[src/rtl/state_controller_wide.sv]
// Save/restore controller moving a core's architectural state between its
// LANE_WIDTH-wide scan chain and memory, one INTERFACE_WIDTH word at a time.
module state_controller_wide #(
    parameter int INTERFACE_WIDTH      = 32,
    parameter int INTERFACE_ADDR_WIDTH = 32,
    parameter int STATE_BITS           = 2853,
    parameter int LANE_WIDTH           = 1
) (
    input  logic                            iClk,
    input  logic                            iReset,
    input  logic                            iStall,
    input  logic                            iStateReadRequest,
    input  logic                            iStateWriteRequest,
    input  logic                            iStateSwapRequest,
    input  logic                            iDisableShiftIn,
    input  logic                            iDisableShiftOut,
    input  logic                            iDisableExec,
    input  logic [INTERFACE_ADDR_WIDTH-1:0] iReadAddress,
    input  logic [INTERFACE_ADDR_WIDTH-1:0] iWriteAddress,
    output logic                            oStateSwitchHalt,
    output logic                            oBusy,
    output logic                            oDone,
    output logic                            oError,
    input  logic [LANE_WIDTH-1:0]           iStateDataOut,
    output logic [LANE_WIDTH-1:0]           oStateDataIn,
    output logic                            oStateShift,
    output logic                            oStateNewIn,
    output logic                            oStateOldOut,
    output logic                            oStateMemReadRequest,
    output logic                            oStateMemWriteRequest,
    output logic [INTERFACE_ADDR_WIDTH-1:0] oStateMemAddress,
    output logic [INTERFACE_WIDTH-1:0]      oStateMemWriteData,
    input  logic [INTERFACE_WIDTH-1:0]      iStateMemReadData,
    input  logic                            iWriteAccept,
    input  logic                            iReadValid
);
    localparam int NUM_WORDS       = (STATE_BITS + INTERFACE_WIDTH - 1) / INTERFACE_WIDTH;
    localparam int SHIFTS_PER_WORD = INTERFACE_WIDTH / LANE_WIDTH;
    localparam int LAST_SHIFTS     = (STATE_BITS - (NUM_WORDS - 1) * INTERFACE_WIDTH) / LANE_WIDTH;
    localparam int BYTES_PER_WORD  = INTERFACE_WIDTH / 8;
    localparam int WORD_IDX_W      = $clog2(NUM_WORDS + 1);
    localparam int SHIFT_CNT_W     = $clog2(SHIFTS_PER_WORD + 1);

    typedef enum logic [2:0] {IDLE, SHIFTIN, WAITMEM, SETSIG, SHIFTOUT} stateT;

    stateT                           state, nextState;
    logic [WORD_IDX_W-1:0]           wordIdx;
    logic [SHIFT_CNT_W-1:0]          shiftCnt;
    logic                            memPending;
    logic [INTERFACE_WIDTH-1:0]      buffer;
    logic [2:0]                      reqPrev;
    logic [INTERFACE_ADDR_WIDTH-1:0] readBase, writeBase;
    logic                            disShiftIn, disShiftOut, disExec;
    logic                            opRestore, opSave;
    logic                            doneReg, errorReg;

    logic [2:0]                      reqNow, reqRise;
    logic                            multiRise, acceptReq, startRestore, startSave;
    logic                            lastWord, lastShift, writeDone;
    logic [SHIFT_CNT_W-1:0]          wordShifts;
    int                              laneBase;
    logic [INTERFACE_ADDR_WIDTH-1:0] wordOffset;

    assign reqNow       = {iStateSwapRequest, iStateWriteRequest, iStateReadRequest};
    assign reqRise      = reqNow & ~reqPrev;
    assign multiRise    = (reqRise[0] & reqRise[1]) | (reqRise[0] & reqRise[2]) | (reqRise[1] & reqRise[2]);
    assign acceptReq    = (|reqRise) & ~multiRise;
    assign startRestore = reqRise[1] | reqRise[2];
    assign startSave    = reqRise[0] | reqRise[2];

    assign lastWord   = (wordIdx == WORD_IDX_W'(NUM_WORDS - 1));
    assign wordShifts = lastWord ? SHIFT_CNT_W'(LAST_SHIFTS) : SHIFT_CNT_W'(SHIFTS_PER_WORD);
    assign lastShift  = (shiftCnt == wordShifts - 1'b1);
    assign writeDone  = (state == SHIFTOUT) && memPending && iWriteAccept;
    assign laneBase   = int'(shiftCnt) * LANE_WIDTH;
    assign wordOffset = INTERFACE_ADDR_WIDTH'(wordIdx) * INTERFACE_ADDR_WIDTH'(BYTES_PER_WORD);

    // Within a shift phase memPending is 0; it rises once the word is ready for memory.
    always_comb begin
        nextState = state;
        unique case (state)
            IDLE:     if (acceptReq) begin
                          if (startRestore) nextState = iDisableShiftIn ? WAITMEM : SHIFTIN;
                          else              nextState = SETSIG;
                      end
            SHIFTIN:  if (!memPending && lastShift && lastWord) nextState = WAITMEM;
            WAITMEM:  if (!iStall) nextState = SETSIG;
            SETSIG:   nextState = (opSave && !disShiftOut) ? SHIFTOUT : IDLE;
            SHIFTOUT: if (writeDone && lastWord) nextState = IDLE;
            default:  nextState = IDLE;
        endcase
    end

    always_ff @(posedge iClk or negedge iReset) begin
        if (!iReset) begin
            state       <= IDLE;
            wordIdx     <= '0;
            shiftCnt    <= '0;
            memPending  <= 1'b0;
            // NOTE: the word buffer is an ordinary register, so it is reset with the FSM.
            buffer      <= '0;
            reqPrev     <= '0;
            readBase    <= '0;
            writeBase   <= '0;
            disShiftIn  <= 1'b0;
            disShiftOut <= 1'b0;
            disExec     <= 1'b0;
            opRestore   <= 1'b0;
            opSave      <= 1'b0;
            doneReg     <= 1'b0;
            errorReg    <= 1'b0;
        end else begin
            // NOTE: non-blocking only, so every branch sees the pre-edge register values.
            state    <= nextState;
            doneReg  <= 1'b0;
            errorReg <= 1'b0;
            unique case (state)
                IDLE: begin
                    reqPrev  <= reqNow;
                    errorReg <= multiRise;
                    if (acceptReq) begin
                        readBase    <= iReadAddress;
                        writeBase   <= iWriteAddress;
                        disShiftIn  <= iDisableShiftIn;
                        disShiftOut <= iDisableShiftOut;
                        disExec     <= iDisableExec;
                        opRestore   <= startRestore;
                        opSave      <= startSave;
                        wordIdx     <= '0;
                        shiftCnt    <= '0;
                        memPending  <= 1'b1;
                    end
                end
                SHIFTIN: begin
                    if (memPending) begin
                        if (iReadValid) begin
                            buffer     <= iStateMemReadData;
                            memPending <= 1'b0;
                            shiftCnt   <= '0;
                        end
                    end else if (lastShift) begin
                        shiftCnt   <= '0;
                        memPending <= 1'b1;
                        wordIdx    <= wordIdx + 1'b1;
                    end else begin
                        shiftCnt <= shiftCnt + 1'b1;
                    end
                end
                SETSIG: begin
                    doneReg    <= (nextState == IDLE);
                    wordIdx    <= '0;
                    shiftCnt   <= '0;
                    memPending <= 1'b0;
                    buffer     <= '0;
                end
                SHIFTOUT: begin
                    if (!memPending) begin
                        buffer[laneBase +: LANE_WIDTH] <= iStateDataOut;
                        if (lastShift) memPending <= 1'b1;
                        else           shiftCnt   <= shiftCnt + 1'b1;
                    end else if (iWriteAccept) begin
                        doneReg    <= lastWord;
                        memPending <= 1'b0;
                        shiftCnt   <= '0;
                        buffer     <= '0;
                        wordIdx    <= wordIdx + 1'b1;
                    end
                end
                default: ;
            endcase
        end
    end

    always_comb begin
        // NOTE: every output gets a default first, so no path can infer a latch.
        oStateShift           = (state == SHIFTIN || state == SHIFTOUT) && !memPending;
        oStateMemReadRequest  = (state == SHIFTIN) && memPending;
        oStateMemWriteRequest = (state == SHIFTOUT) && memPending;
        oStateDataIn          = '1;
        oStateMemAddress      = '0;
        oStateMemWriteData    = '0;
        if (state == SHIFTIN && !memPending) oStateDataIn = buffer[laneBase +: LANE_WIDTH];
        if (oStateMemReadRequest)  oStateMemAddress = readBase + wordOffset;
        if (oStateMemWriteRequest) begin
            oStateMemAddress   = writeBase + wordOffset;
            oStateMemWriteData = buffer;
        end
        oStateNewIn      = (state == SETSIG) && opRestore && !disExec;
        oStateOldOut     = (state == SETSIG) && opSave && !disExec;
        oStateSwitchHalt = (state == WAITMEM) || (opRestore && (state == SETSIG || state == SHIFTOUT));
        oBusy            = (state != IDLE);
        oDone            = doneReg;
        oError           = errorReg;
    end
endmodule

[config.mk]
export PLATFORM = ihp-sg13g2
export DESIGN_NAME = state_controller_wide
export DESIGN_NICKNAME = d
export VERILOG_FILES = /design/src/rtl/state_controller_wide.sv
export SDC_FILE = /design/constraint.sdc
export NUM_CORES = 1
export LEC_CHECK = 0
export ABC_AREA = 1
export BUFFER_PORTS_ARGS = -buffer_cell sg13g2_buf_2
export CORE_AREA = 30 30 233 155
export CTS_CLUSTER_SIZE = 5
export DETAILED_ROUTE_END_ITERATION = 7
export DIE_AREA = 0 0 263 185
export PLACE_DENSITY = 0.83
export SETUP_SLACK_MARGIN = 0.2
export SLEW_MARGIN = 5
export SYNTH_ARGS = -nofsm -noshare
export SYNTH_HDL_FRONTEND = slang
export SYNTH_SLANG_ARGS = --single-unit
[constraint.sdc]
create_clock -name iClk -period 3.9 [get_ports iClk]
set_input_delay 0.39 -clock iClk [delete_from_list [all_inputs] [get_ports iClk]]
set_output_delay 0.39 -clock iClk [all_outputs]
set_load 0.1 [all_outputs]
==> results of run 1 <==
-- cell usage in the layout (no fill, tap or decap), drive strengths merged --
cell type    n
nand2b      15
nor4         3
nand3       93
and2         1
nand4       10
buf        325
a221oi       3
xor2         7
nor2b        7
nand3b      15
a22oi       50
nand2      113
a21o         4
dfrbpq     122
mux2        29
nor2       135
nor3        28
o21ai       78
xnor2        6
a21oi      109
inv        163
-- Yosys cell counts, drive strengths merged, types with 7 or more instances --
master	count	share of area (%)
nand4	10	0.78
nor3	28	2.1
nor2b	7	0.46
o21ai	78	5.1
nand2	113	6.2
dfrbpq	122	43
mux2	29	3.8
nor2	135	7.1
inv	157	6.2
a22oi	50	3.9
nand2b	15	1.0
nand3	93	6.1
buf	54	3.3
xor2	7	0.73
nand3b	15	1.4
a21oi	109	7.1
-- state kept, by name (all words and copies together) (netlist names), 3 cells and up --
name       count
state          3
readBase      32
writeBase     32
buffer        32
wordIdx        7
shiftCnt       6
reqPrev        3
-- final timing paths --
kind / end / startpoint / slack [ns]
max in group asynchronous: readBase[6]$_DFFE_PN0P_ / iReset / 2.81
setup reg to reg: buffer[25]$_DFFE_PN0P_ / state[2]$_DFF_PN0_ / 1.55
hold / removal: reqPrev[0]$_DFFE_PN0P_ / iStateReadRequest / 0.20
min in group asynchronous: writeBase[19]$_DFFE_PN0P_ / iReset / 0.27
setup / recovery: oStateMemAddress[30] / wordIdx[1]$_DFFE_PN0P_ / 0.44
hold reg to reg: writeBase[0]$_DFFE_PN0P_ / writeBase[0]$_DFFE_PN0P_ / 0.30
-- per-stage QoR --
| step | hold slack, ns | std cells |
|---|---|---|
| 2_1_floorplan | 0.268 | 1039 |
| 3_3_place_gp | 0.280 | 1247 |
| 3_5_place_dp | 0.291 | 1247 |
| 4_1_cts | 0.175 | 1304 |
| 5_1_grt | 0.175 | 1316 |
| 6_report | 0.201 | 1316 |
-- power by group through the flow --
stage                     clock (mW)  sequential [mW]  combinational, mW
after detailed placement           0             2.66               1.60
after global routing            1.78             2.70               1.81
final                           1.70             2.66               1.67
after floorplan                    0             2.56               1.24
after CTS                       1.71             2.65               1.62
after global placement             0             2.65               1.55
-- worst max-delay path: stages (launching register included) --
cell and delay, ns:
dfrbpq_2 0.23, nor2_1 0.08, o21ai_1 0.16, nand2_2 0.08, nand2_1 0.06, nand3_1 0.10
nand2_2 0.06, nand2_2 0.06, nand2_1 0.07, nand4_1 0.10, buf_2 0.12, nor3_2 0.13
nand4_1 0.15, buf_4 0.12, nor3_2 0.09, nand4_1 0.16, buf_2 0.13, nor3_2 0.16
nand2_2 0.12, nor2_1 0.13, o21ai_1 0.08, o21ai_1 0.17, buf_8 0.16
-- timing repair --
action / 4_1_cts / 5_1_grt
endpoints found under the setup margin: 4 / 7
setup buffers: 2 / 12
pin swaps: 2 / 6
gates resized for setup: 1 / 4
-- per-layer routing --
metal,up-vias,GRT usage [%]
Metal5,-,0
Metal1,4105,-
Metal3,276,16.3
Metal4,14,0.225
Metal2,3702,23.2
-- cell families (layout without fill, tap and decap cells) --
| group | after synthesis | after routing | share of synthesized area, % |
|---|---|---|---|
| AOI/OAI and AO/OA | 244 | 244 | 16.8 |
| xor gates and xnor gates | 13 | 13 | 1.36 |
| buffers and inverters | 211 | 488 | 9.45 |
| DFF | 122 | 122 | 43.1 |
| muxes | 29 | 29 | 3.79 |
| and+or+nand+nor | 420 | 420 | 25.5 |
-- cell type report --
type | instances | area share [%]
multi-input cells | 706 | 38.0
flip-flops and latches | 122 | 34.5
clock buffers | 49 | 8.68
clock inverters | 6 | 0.188
repair buffers | 276 | 13.7
inverters | 157 | 4.94
==> summary.md, run 1 <==
| Metric | Value |
|---|---|
| Register area share after synthesis | 43.1% |
| Comb pwr share | 27.7% |
| Ys Warns | 1 |
| WL/cell | 28.0 um |
| P&R area growth vs syn | 24.9% |
| Leak pwr | 615 nW |
| Via count | 8097 |
| Register clock-pin slew on the reported worst setup and hold paths | 0.02 ns |
| Syn nets | 1147 |
| Hpwl dp | 29500 um |
| Reg2reg path depth | 12 |
| WS Path Type | flip-flop to output port |
| Residual DRC | 0 |
| Routed length on Metal2 | 18600 um |
| Hold-fix buffers, CTS | 0 |
| Clk_skew | 0.00577 ns |
| Switching Power | 1.86 mW |
| Die W | 263 um |
| Ys flop type | dfrbpq_1 |
| Pins over their fanout limit | 1 |
| Worst path required time | 3.51 ns |
| Outcome | complete, but fails checks |
| Die Y-Extent | 185 um |
| Post-route cell area | 17300 um^2 |
| Routed Metal3 length | 16700 um |
| Highest metal used | Metal5 |
| Multi-input combinational cell area | 6590 um^2 |
| Num rows | 33 |
| Die area | 48700 um^2 |
| DR iter-0 viols | 532 |
| Final Worst Setup Slack | 0.437 ns |
| TritonCTS clock tree | done |
| GRT Util Overall | 9.73% |
| Int Pwr | 4.17 mW |
| Startpoint Class | flip-flop |
| Finish-stage setup viols | 0 |
| Crit end category | output port |
| Number of distinct library cells after synthesis | 28 |
| Layout Nets | 1420 |
| Tapcells | 0 |
| Initial core utilization | 54.9% |
| Measured slew at the worst slew-check pin | 0.514 ns |
| Worst Hold Path Cells | 3 |
| Share of layout cells above drive strength 1 | 19.8% |
| Final Core Density | 68.6% |
| Sequential Power Share | 44.1% |
| Cell Area, Placed | 15700 um^2 |
| Yosys reg bits | 122 |
| Register area | 5980 um^2 |
| CTS Buf Count | 49 |
| Largest net degree at the start of global routing | 17 |
| CP arrival | 3.07 ns |
| Min Tclk post-route | 3.46 ns |
| Setup TNS | 0 ns |
| ANT cells | 0 |
| Mean Syn Cell Area | 13.4 um^2 |
| Metal4 WL | 1420 um |
| Antenna violations before repair | 0 |
| DR vias/cell | 6.15 |
| Crit path max fanout | 8 |
| Final period utilization | 88.8% |
| Sw Share | 30.8% |
| Fill cells | 1253 |
| RePlAce Congestion | 0.570 |
| Max-cap viol count | 0 |
| Final Hold Viols | 0 |
| Maximum buffer depth of the clock tree | 3 |
| Max Fclk | 289 MHz |
| Final Max Slew Viols | 0 |
| PortBufs | 181 |
| Peak supply drop | 5.81 mV |
| RSZ-0062 raised after global routing | false |
| IO Count | 182 |
| Root buffer cell | buf_8 |
| First-pass GRT wire length | 55200 um |
| Core Region | 25300 um^2 |
| Type of the worst min-delay path | input port to flip-flop |
| Design Power | 6.03 mW |
| DRT Wirelength | 36800 um |
| Worst skew pair latency | 0.36 ns |
| Vias in the first global route | 8182 |
| Htree depth | 5 |
| Cell Area, Synth | 13900 um^2 |
| Rel. slew slack | 79.5% |
| P per Cell Area | 348 nW/um^2 |
| Failing checks | max-fanout violations |
| Total gr overflow | 0 |
| Cells after Synth | 1039 |
| Clk sinks | 122 |
| Clock power frac | 28.2% |
| Detail Route Antenna Nets | 0 |
| Place WS | 0.464 ns |
| DRT Pass-1 Iters | 4 |
Note: power is estimated with default switching activity, not from simulation.
==> run 2: changes to the inputs <==
Settings changed: CTS_BUF_LIST set to sg13g2_buf_4 sg13g2_buf_8.
==> summary.md, run 2 (synthesized netlist as in run 1, its figures left out) <==
| Metric | Value |
|---|---|
| Final Hold Viols | 0 |
| Share of layout cells above drive strength 1 | 19.6% |
| RePlAce Congestion | 0.570 |
| First-pass GRT wire length | 54600 um |
| Die Y-Extent | 185 um |
| Crit end category | output port |
| Most common cell after layout, fill and taps aside | buf_2 |
| CP arrival | 3.09 ns |
| Htree depth | 5 |
| PortBufs | 181 |
| Measured slew at the worst slew-check pin | 0.516 ns |
| DRT Wirelength | 36100 um |
| Min Tclk post-route | 3.48 ns |
| Int Pwr | 3.87 mW |
| Grt Metal4 use | 0.0630% |
| Worst path required time | 3.51 ns |
| Crit path max fanout | 8 |
| Sw Share | 31.7% |
| Non-Filler Instances | 1313 |
| Worst r2r src | state[2]$_DFF_PN0_ |
| # placed instances | 1247 |
| Final period utilization | 89.3% |
| Total gr overflow | 0 |
| Sequential Power Share | 46.8% |
| Largest registers | buffer (32), readBase (32), writeBase (32) |
| Clock power frac | 23.9% |
| Failing checks | max-fanout violations |
| Tapcells | 0 |
| GRT Util Overall | 9.58% |
| Detail Route Antenna Nets | 0 |
| Leak pwr | 624 nW |
| CTS Buf Count | 49 |
| Register clock-pin slew on the reported worst setup and hold paths | 0.02 ns |
| GRT Metal2 Usage | 22.7% |
| RSZ-0062 raised after global routing | false |
| Maximum buffer depth of the clock tree | 3 |
| Outcome | complete, but fails checks |
| Comb pwr share | 29.3% |
| Fill cells | 1296 |
| DR iter-0 viols | 449 |
| Design Power | 5.67 mW |
| Type of the worst min-delay path | input port to flip-flop |
| Worst skew pair latency | 0.30 ns |
| Routed length on Metal2 | 18300 um |
| Critical Path Start | wordIdx[1]$_DFFE_PN0P_ |
| IO Count | 182 |
| Max-cap viol count | 0 |
| Largest net degree at the start of global routing | 17 |
| WS Path Type | flip-flop to output port |
| Layout Nets | 1417 |
| Hpwl dp | 29500 um |
| Most frequent cells in the layout | buf_2 (183), inv_1 (162), nor2_1 (133) |
| Max Fclk | 287 MHz |
| Worst min-delay path startpoint | iStateReadRequest |
| Root buffer cell | buf_8 |
| Vias in the first global route | 8132 |
| Final Core Density | 67.1% |
| Setup TNS | 0 ns |
| TritonCTS clock tree | done |
| Finish-stage setup viols | 0 |
| Rel. slew slack | 79.4% |
| Core Region | 25300 um^2 |
| Most Used Layer, Global Route | Metal2 |
| Die area | 48700 um^2 |
| ANT cells | 0 |
| Clk_skew | 0.00558 ns |
| P&R area growth vs syn | 22.2% |
| Pins over their fanout limit | 1 |
| Via count | 7962 |
| Routed Metal3 length | 16600 um |
| Startpoint Class | flip-flop |
| Antenna violations before repair | 0 |
| Switching Power | 1.80 mW |
| DR vias/cell | 6.06 |
| WL/cell | 27.5 um |
| Initial core utilization | 54.9% |
| Clk sinks | 122 |
| Metal4 WL | 1160 um |
| Num rows | 33 |
| DRT Pass-1 Iters | 4 |
| GR Layer Usage Metal3 | 16.2% |
| Peak supply drop | 6.42 mV |
| Die W | 263 um |
| Hold-fix buffers, CTS | 0 |
| Final Max Slew Viols | 0 |
| P per Cell Area | 334 nW/um^2 |
| Residual DRC | 0 |
-- run 2: cell types whose count changed in the layout (fill, tap and decap cells not counted), sizes merged --
cell,before,now
buf,325,322
-- run 2: path summary, 6_finish.rpt --
path | to | slack, ns | cells past startpoint
max | oStateMemAddress[30] | 0.42 | 22
min | reqPrev[0]$_DFFE_PN0P_ | 0.27 | 3
max reg2reg | buffer[25]$_DFFE_PN0P_ | 1.59 | 12
min reg2reg | reqPrev[0]$_DFFE_PN0P_ | 0.30 | 2
max in group asynchronous | buffer[10]$_DFFE_PN0P_ | 2.74 | 4
min in group asynchronous | writeBase[19]$_DFFE_PN0P_ | 0.34 | 1
-- run 2: area by class of cell --
class	count	area (um^2)	area share, %
multi-input combinational	706	6590	38.8
sequential	122	5980	35.2
timing repair buffer	273	2350	13.9
clock buffer	49	1160	6.81
inverter	157	856	5.05
clock inverter	6	32.7	0.193
-- run 2: through the flow --
stage,hold slack [ns],instance area (um^2),setup WS [ns]
5_1_grt,0.241,17000,0.161
6_report,0.266,17000,0.417
3_3_place_gp,0.280,15700,0.711
4_1_cts,0.242,16900,0.227
2_1_floorplan,0.268,13900,0.756
3_5_place_dp,0.291,15700,0.464
-- run 2: timing repair --
item                                    CTS  global route
setup buffers                             1            10
pin swaps                                 1             5
endpoints found under the setup margin    4             7
resized for setup                         0             3
-- run 2: power groups by stage --
stage	combinational, mW	sequential (mW)	clock [mW]
3_5_place_dp	1.60	2.66	0
3_3_place_gp	1.55	2.65	0
5_1_grt	1.80	2.69	1.42
6_report	1.66	2.66	1.36
2_1_floorplan	1.24	2.56	0
4_1_cts	1.62	2.65	1.36
-- run 2: worst max-delay path, stage by stage (launching register included) --
cell	delay (ns)
dfrbpq_1	0.28
nor2_1	0.10
o21ai_1	0.16
nand2_2	0.08
nand2_1	0.06
nand3_1	0.09
nand2_2	0.06
nand2_2	0.06
nand2_1	0.08
nand4_1	0.10
buf_2	0.11
nor3_2	0.12
nand4_1	0.19
buf_4	0.13
nor3_2	0.09
nand4_1	0.15
buf_2	0.13
nor3_2	0.16
nand2_2	0.13
nor2_1	0.13
o21ai_1	0.08
o21ai_1	0.16
buf_8	0.16
-- run 2: metal layers --
metal	share of wire, %	vias to the layer above
Metal1	-	4095
Metal2	51	3602
Metal3	46	252
Metal4	3.2	13
Metal5	0.24	-
==> run 3: changes to the inputs <==
Settings changed: REMOVE_ABC_BUFFERS set to 1.
==> summary.md, run 3 (synthesized netlist as in run 1, its figures left out) <==
| Metric | Value |
|---|---|
| Outcome | complete, but fails checks |
| Clock power frac | 24.0% |
| Post-route cell area | 17000 um^2 |
| Worst path slowest cell | dfrbpq_1 |
| Die W | 263 um |
| Place WS | 0.555 ns |
| Finish-stage setup viols | 0 |
| Final Max Slew Viols | 0 |
| Leak pwr | 612 nW |
| Residual DRC | 0 |
| Crit path max fanout | 8 |
| Int Pwr | 3.87 mW |
| Sequential Power Share | 46.6% |
| IO Count | 182 |
| DR iter-0 viols | 389 |
| Layout Nets | 1429 |
| WS Path Type | flip-flop to output port |
| Hpwl dp | 30000 um |
| WL/cell | 27.9 um |
| Core Region | 25300 um^2 |
| Setup TNS | 0 ns |
| Max Fclk | 286 MHz |
| Final Worst Setup Slack | 0.404 ns |
| DR vias/cell | 6.09 |
| Clk_skew | 0.00427 ns |
| Type of the worst min-delay path | input port to flip-flop |
| Crit path cell chain | nor2_2 > o21ai_1 > nand2_2 > nand2b_2 > nand3_1 > nand2_2 > nand2_2 > nand2_2 > nand4_1 > nor3_2 > nand4_1 > buf_2 > nor3_2 > nand4_1 > nor3_2 > buf_1 > nand3_1 > nand2_1 > nand3_1 > o21ai_1 > buf_2 |
| Worst skew pair latency | 0.30 ns |
| GRT Util Overall | 9.78% |
| PortBufs | 181 |
| Pins over their fanout limit | 1 |
| RePlAce Congestion | 0.588 |
| Detail Route Antenna Nets | 0 |
| Vias in the first global route | 8165 |
| CTS Buf Count | 49 |
| Max stage delay on crit path | 0.25 ns |
| Crit end category | output port |
| Hold-fix buffers, CTS | 0 |
| TritonCTS clock tree | done |
| Comb pwr share | 29.3% |
| Routed Metal3 length | 18300 um |
| Clk sinks | 122 |
| Share of layout cells above drive strength 1 | 19.2% |
| Htree depth | 5 |
| Max-cap viol count | 0 |
| DRT Pass-1 Iters | 4 |
| Switching Power | 1.80 mW |
| Metal4 WL | 1150 um |
| Measured slew at the worst slew-check pin | 0.588 ns |
| Root buffer cell | buf_8 |
| P per Cell Area | 333 nW/um^2 |
| Most common cell after layout, fill and taps aside | buf_2 |
| CP delay by family, top | simple AND/OR/NAND/NOR gates |
| Register clock-pin slew on the reported worst setup and hold paths | 0.03 ns |
| Sw Share | 31.7% |
| Min Tclk post-route | 3.50 ns |
| Largest net degree at the start of global routing | 17 |
| DRT Wirelength | 37000 um |
| Antenna violations before repair | 0 |
| ANT cells | 0 |
| Failing checks | max-fanout violations |
| Worst path required time | 3.51 ns |
| Most frequent cells in the layout | buf_2 (180), inv_1 (162), nor2_1 (133) |
| Final Hold Viols | 0 |
| CP arrival | 3.11 ns |
| Maximum buffer depth of the clock tree | 3 |
| Initial core utilization | 54.9% |
| Die Y-Extent | 185 um |
| RSZ-0062 raised after global routing | false |
| Routed length on Metal2 | 17400 um |
| Via count | 8069 |
| Largest registers | buffer (32), readBase (32), writeBase (32) |
| Peak supply drop | 12.4 mV |
| Total gr overflow | 0 |
| Tapcells | 0 |
| Num rows | 33 |
| CP dominant cell by count | nand2_2 |
| Final period utilization | 89.7% |
| Hold WS | 0.266 ns |
| Design Power | 5.68 mW |
| First-pass GRT wire length | 55500 um |
| Rel. slew slack | 76.5% |
| Worst path bufs/invs | 3 |
| Startpoint Class | flip-flop |
| Cell Area, Placed | 15700 um^2 |
| Die area | 48700 um^2 |
| P&R area growth vs syn | 22.8% |
## run 3: cell count changes in the layout (fill, tap and decap cells not counted)
cell,change
buf_1,+15
buf_2,-3
buf_4,+1
buf_8,-1
## run 3: stage by stage
stage	instances	utilization, %
global route	1325	67.4
global placement	1250	62.0
floorplan	985	-
finish	1325	67.4
detailed placement	1250	62.0
CTS	1307	66.8
## run 3: worst paths after layout
kind                                         from                  endpoint  slack, ns  cells after the start
hold / removal                   iReadAddress[19]  readBase[19]$_DFFE_PN0P_       0.27                      3
max in group asynchronous                  iReset  writeBase[8]$_DFFE_PN0P_       2.59                      5
setup / recovery           wordIdx[1]$_DFFE_PN0P_      oStateMemAddress[28]       0.40                     21
min in group asynchronous                  iReset           oDone$_DFF_PN0_       0.51                      2
setup reg to reg               state[2]$_DFF_PN0_    buffer[20]$_DFFE_PN0P_       1.36                     10
hold reg to reg             opRestore$_DFFE_PN0P_     opRestore$_DFFE_PN0P_       0.29                      2
## run 3: power groups by stage
stage | Sequential [mW] | Clock [mW] | Combinational, mW
finish | 2.65 | 1.36 | 1.66
global route | 2.69 | 1.42 | 1.81
CTS | 2.64 | 1.36 | 1.63
detailed placement | 2.65 | 0 | 1.61
global placement | 2.64 | 0 | 1.56
floorplan | 2.58 | 0 | 1.19
## run 3: layout make-up
class / instances / area [um^2]
Fill cell: 1319 / 8230
Multi-Input combinational cell: 706 / 6590
Sequential cell: 122 / 5980
Timing Repair Buffer: 285 / 2420
Clock buffer: 49 / 1160
Inverter: 157 / 856
Clock inverter: 6 / 32.7
## run 3: layer usage
| layer | vias up | GRT usage (%) | share of wire [%] |
|---|---|---|---|
| Metal2 | 3671 | 21.4 | 47 |
| Metal5 | - | 0.142 | 0.42 |
| Metal3 | 257 | 17.7 | 49 |
| Metal1 | 4129 | - | - |
| Metal4 | 12 | 0.198 | 3.1 |
## run 3: tightest hold or removal path, delay by kind of cell
kind / cells / cell delay [ns]
compound gates: 1 / 0.03
buf+inv: 1 / 0.05
simple gates: 1 / 0.03
## run 3: what timing repair did
| item | in CTS | in global routing |
|---|---|---|
| endpoints found under the setup margin | 2 | 7 |
| setup buffers | 2 | 18 |
| gates resized for setup | 0 | 2 |
| pin swaps | 2 | 7 |
| hold endpoints to repair | 0 | 0 |
